--- src/rtl/cnn_img_feeder.sv ---
// Packs a serial pixel stream into a full CNN image, starts the core, and returns its
// prediction over a valid/ready result channel. A timeout aborts the frame if the core hangs.
module cnn_img_feeder #(
    parameter int PIX_W   = 8,
    parameter int NUM_PIX = 144,
    parameter int TIMEOUT = 4096
) (
    input  logic                     clk,
    input  logic                     rst,
    input  logic [PIX_W-1:0]         s_pix,
    input  logic                     s_valid,
    output logic                     s_ready,
    output logic [NUM_PIX*PIX_W-1:0] cnn_img,
    output logic                     cnn_valid,
    input  logic                     cnn_ready,
    input  logic [31:0]              cnn_predict,
    output logic [31:0]              m_predict,
    output logic                     m_timeout,
    output logic                     m_valid,
    input  logic                     m_ready,
    output logic [15:0]              frame_cnt,
    output logic                     busy
);

    localparam int CW = (NUM_PIX > 1) ? $clog2(NUM_PIX) : 1;
    localparam int TW = (TIMEOUT > 1) ? $clog2(TIMEOUT) : 1;

    typedef enum logic [1:0] {FILL, START, WAIT, RESULT} state_t;

    state_t        state;
    state_t        state_nxt;
    logic [CW-1:0] pix_cnt;
    logic [TW-1:0] tmo_cnt;
    logic          pix_hs;
    logic          last_pix;
    logic          tmo_hit;

    assign pix_hs   = (state == FILL) && s_valid;
    assign last_pix = (pix_cnt == CW'(NUM_PIX - 1));
    assign tmo_hit  = (tmo_cnt == TW'(TIMEOUT - 1));

    assign s_ready  = (state == FILL);
    assign busy     = (state == START) || (state == WAIT);

    always_ff @(posedge clk or posedge rst) begin
        if (rst) begin
            state <= FILL;
        end else begin
            state <= state_nxt;
        end
    end

    always_comb begin
        state_nxt = state;
        case (state)
            FILL:    if (pix_hs && last_pix) state_nxt = START;
            START:   state_nxt = WAIT;
            WAIT:    if (cnn_ready || tmo_hit) state_nxt = RESULT;
            RESULT:  if (m_ready) state_nxt = FILL;
            default: state_nxt = FILL;
        endcase
    end

    // Strobes are registered from the next state so they line up with the state register.
    always_ff @(posedge clk or posedge rst) begin
        if (rst) begin
            cnn_valid <= 1'b0;
            m_valid   <= 1'b0;
        end else begin
            cnn_valid <= (state_nxt == START);
            m_valid   <= (state_nxt == RESULT);
        end
    end

    always_ff @(posedge clk or posedge rst) begin
        if (rst) begin
            cnn_img   <= '0;
            pix_cnt   <= '0;
            tmo_cnt   <= '0;
            m_predict <= '0;
            m_timeout <= 1'b0;
            frame_cnt <= '0;
        end else begin
            if (pix_hs) begin
                cnn_img[pix_cnt*PIX_W +: PIX_W] <= s_pix;
                pix_cnt <= last_pix ? '0 : pix_cnt + 1'b1;
            end
            case (state)
                START: tmo_cnt <= '0;
                WAIT: begin
                    // A completion in the same cycle as the timeout still counts as success.
                    if (cnn_ready) begin
                        m_predict <= cnn_predict;
                        m_timeout <= 1'b0;
                    end else if (tmo_hit) begin
                        m_predict <= '0;
                        m_timeout <= 1'b1;
                    end else begin
                        tmo_cnt <= tmo_cnt + 1'b1;
                    end
                end
                RESULT: if (m_ready) frame_cnt <= frame_cnt + 1'b1;
                default: ;
            endcase
        end
    end

endmodule

--- config.mk ---
export PLATFORM = asap7
export DESIGN_NAME = cnn_img_feeder
export DESIGN_NICKNAME = d
export VERILOG_FILES = /design/src/rtl/cnn_img_feeder.sv
export SDC_FILE = /design/constraint.sdc
export NUM_CORES = 2
export LEC_CHECK = 0
export BUFFER_PORTS_ARGS = -buffer_cell BUFx3_ASAP7_75t_R
export CAP_MARGIN = 20
export CORE_ASPECT_RATIO = 0.5
export CORE_MARGIN = 3
export CORE_UTILIZATION = 29
export CORNER = TC
export DETAILED_ROUTE_END_ITERATION = 6
export GPL_ROUTABILITY_DRIVEN = 1
export PLACE_DENSITY = 0.6
export SLEW_MARGIN = 30
export SYNTH_ARGS = -nofsm -noshare
export SYNTH_HDL_FRONTEND = slang
export SYNTH_SLANG_ARGS = --single-unit
--- constraint.sdc ---
# times in ps, capacitances in fF
create_clock -name clk -period 6210 [get_ports clk]
set_clock_uncertainty 5 [all_clocks]
set_input_delay 621 -clock clk [delete_from_list [all_inputs] [get_ports clk]]
set_output_delay 621 -clock clk [all_outputs]
set_load 2 [all_outputs]
==> results.toml <==
[grt]
grt_max_degree = 145
grt_pass1_wl_mm = 47.1
grt_use_total_pct = 11.4
grt_pass1_vias = 55658
overflow = 0

[floorplanning]
pin_count = 1250
initial_core_util_pct = 29.2
die_x_um = 82.1
core_mm2 = 0.00288
die_area_mm2 = 0.00362
rows = 140
die_height_um = 44.1

[cts]
hold_buffers = 0
htreeDepth = 3
cts_buffers = 66
clock_tree.root_cell = "BUFx16f"
cts_resized = 0
cts_tree = "done"
clock_latency_ps = 101
cts_setup_buffers = 0
clockBufferDepth = 3
cts_sinks = 1225
clkSlewWorstSetupHoldPaths_ps = 18

[timing]
slew_violations = 0
setup_slack_ps = 5128
fmax_ghz = 0.924
rsz0062_at_grt = "no"
worst_slew_pin_slew_ps = 229
setup_viol = 0
hold_viol = 0
fin_crit_ps = 1082
post-route-period-util_pct = 17.4
relSlewSlack_pct = 28.4
fin_tns_setup_ps = 0

[placement]
io_buffer_count = 1249
place_congestion = 0.604
dp_hpwl_mm = 27.4
place_ws_ps = 5055

[pwr]
ir_drop_v = 0.000396
p_leak_nw = 920
power_density_mw_per_mm2 = 660

[synthesis]
synth_warnings = 1
syn_area_per_cell_um2 = 0.143
ys_seq_area_share_pct = 55.3
async_flop_share_pct = 100
synth_top_area_share_pct = 55.3
yosys-top-cells-area = "DFFASRHQNx1 (55%), AO21x1 (7.3%), INVx1 (6.4%), AND3x1 (3.9%), OA21x2 (3.7%)"
netlist_instances = 5863
ys_seq_elements = 1225
yosys_most_used_dff = "DFFASRHQNx1"
yosysMostFrequentCell = "INVx1"
netlist_area_um2 = 840
yosys.area.top_type = "DFFASRHQNx1"
synth_commonest_cells = "INVx1 (1232), DFFASRHQNx1 (1225), AO21x1 (699), AND3x1 (377), BUFx2 (374)"
yosys.cell_types.count = 43

[routing]
via_per_inst = 8.06
drt-initial-drc-count = 1902
route.detailed.wl_per_inst_um = 4.20
wl_mm = 36.1
ant_nets = 0
firstDrtPassIters = 4
vias = 69320
drc = 0

[worst_setup_path]
worstPathRequired_ps = 6321
end_kind = "async pin"
critPathKind = "in2async"
rrSetupSlack_ps = 5502
start_kind = "primary input"
arrival_ps = 1194
cp_max_fo = 58

[layout]
antennaDiodeCount = 0
drive_above_1_share_pct = 24.9
syn_to_final_growth_pct = 23.2
final_nets = 8100

[worst_hold_path]
holdCritPathClass = "reg2reg"

[job]
drv_cap = 0

[status]
outcome = "completed"
## sequential cells by signal, indices dropped and copies added (netlist names)
name	flops
m_timeout	1
tmo_cnt	12
m_predict	32
cnn_img	1152
m_valid	1
cnn_valid	1
frame_cnt	16
pix_cnt	8
state	2
## where the power goes
| group | internal, W | total [W] | switching [W] |
|---|---|---|---|
| sequential | 0.000217 | 0.000235 | 0.0000180 |
| combinational | 0.0000837 | 0.000236 | 0.000152 |
| clock | 0.000121 | 0.000212 | 0.0000903 |
## cell families after synthesis
kind of cell | after synthesis | synth area share [%]
AO/OA/AOI/OAI | 1362 | 16.4
flip-flops | 1225 | 55.3
AND/OR/NAND/NOR | 1560 | 17.2
buffers and inverters | 1687 | 10.6
other | 1 | 0.00521
XOR/XNOR | 28 | 0.534
## final timing paths
check,from,to,cells past startpoint
setup / recovery,rst,cnn_img[218],6
setup reg to reg,pix_cnt[4],cnn_img[633],6
hold reg to reg,cnn_img[410],cnn_img[410],1
min in group asynchronous,rst,cnn_img[919],2
max in group clk,state[0],busy,3
hold / removal,cnn_img[410],cnn_img[410],1
## stage by stage
stage	total power (W)	area, µm²	utilization [%]	hold slack, ps	cells
after floorplan	0.000399	894	-	49.7	7087
after global placement	0.000468	988	34.4	51.2	8443
after detailed placement	0.000471	991	34.4	51.5	8454
after CTS	0.000679	1030	35.7	51.2	8574
after global routing	0.000699	1040	36.0	51.6	8600
final	0.000683	1040	36.0	50.7	8600
## critical path, stage by stage
cell	delay, ps
BUFx3	17
INVx4	49
BUFx3	90
BUFx3	94
BUFx3	104
BUFx3	92
## layout by cell type (no fill, tap or decap), types with 7 or more instances in the layout
master	count
AND5x1	38
AO32x1	32
BUFx10	12
BUFx3	1314
OR4x1	115
BUFx12f	7
AND3x1	377
BUFx24	69
AO21x1	698
OAI21x1	84
BUFx6f	14
DFFASRHQNx1	1225
AOI21x1	173
BUFx16f	15
BUFx8	8
INVx1	1231
AO211x2	13
OR3x1	162
AND2x2	80
TIEHIx1	1225
BUFx2	10
AND4x1	215
NOR2x1	279
INVx3	9
OR2x2	53
NAND2x1	199
OA21x2	304
OR5x1	20
AO31x2	7
XNOR2x2	28
OA211x2	31
## layer usage
| metal | wire, µm | up-vias | track usage, % | share of wire [%] |
|---|---|---|---|---|
| M7 | 17 | - | 0.0381 | 0.047 |
| M5 | 2760 | 18 | 4.66 | 7.6 |
| M3 | 18900 | 6064 | 25.5 | 52 |
| M1 | - | 22010 | - | - |
| M6 | 12 | 8 | 0.0233 | 0.033 |
| M4 | 3800 | 1496 | 3.50 | 11 |
| M2 | 10700 | 39724 | 21.3 | 30 |
## cell type report
class	count	area, µm²
clock buffer	94	32.9
clock inverter	26	4.21
fill	13616	1840
inverter	1232	53.9
multi-input combinational	2950	286
sequential	1225	464
tap	493	14.4
tie	1225	53.6
timing repair buffer	1355	125
No activity file was read; power rests on OpenSTA's default activity.
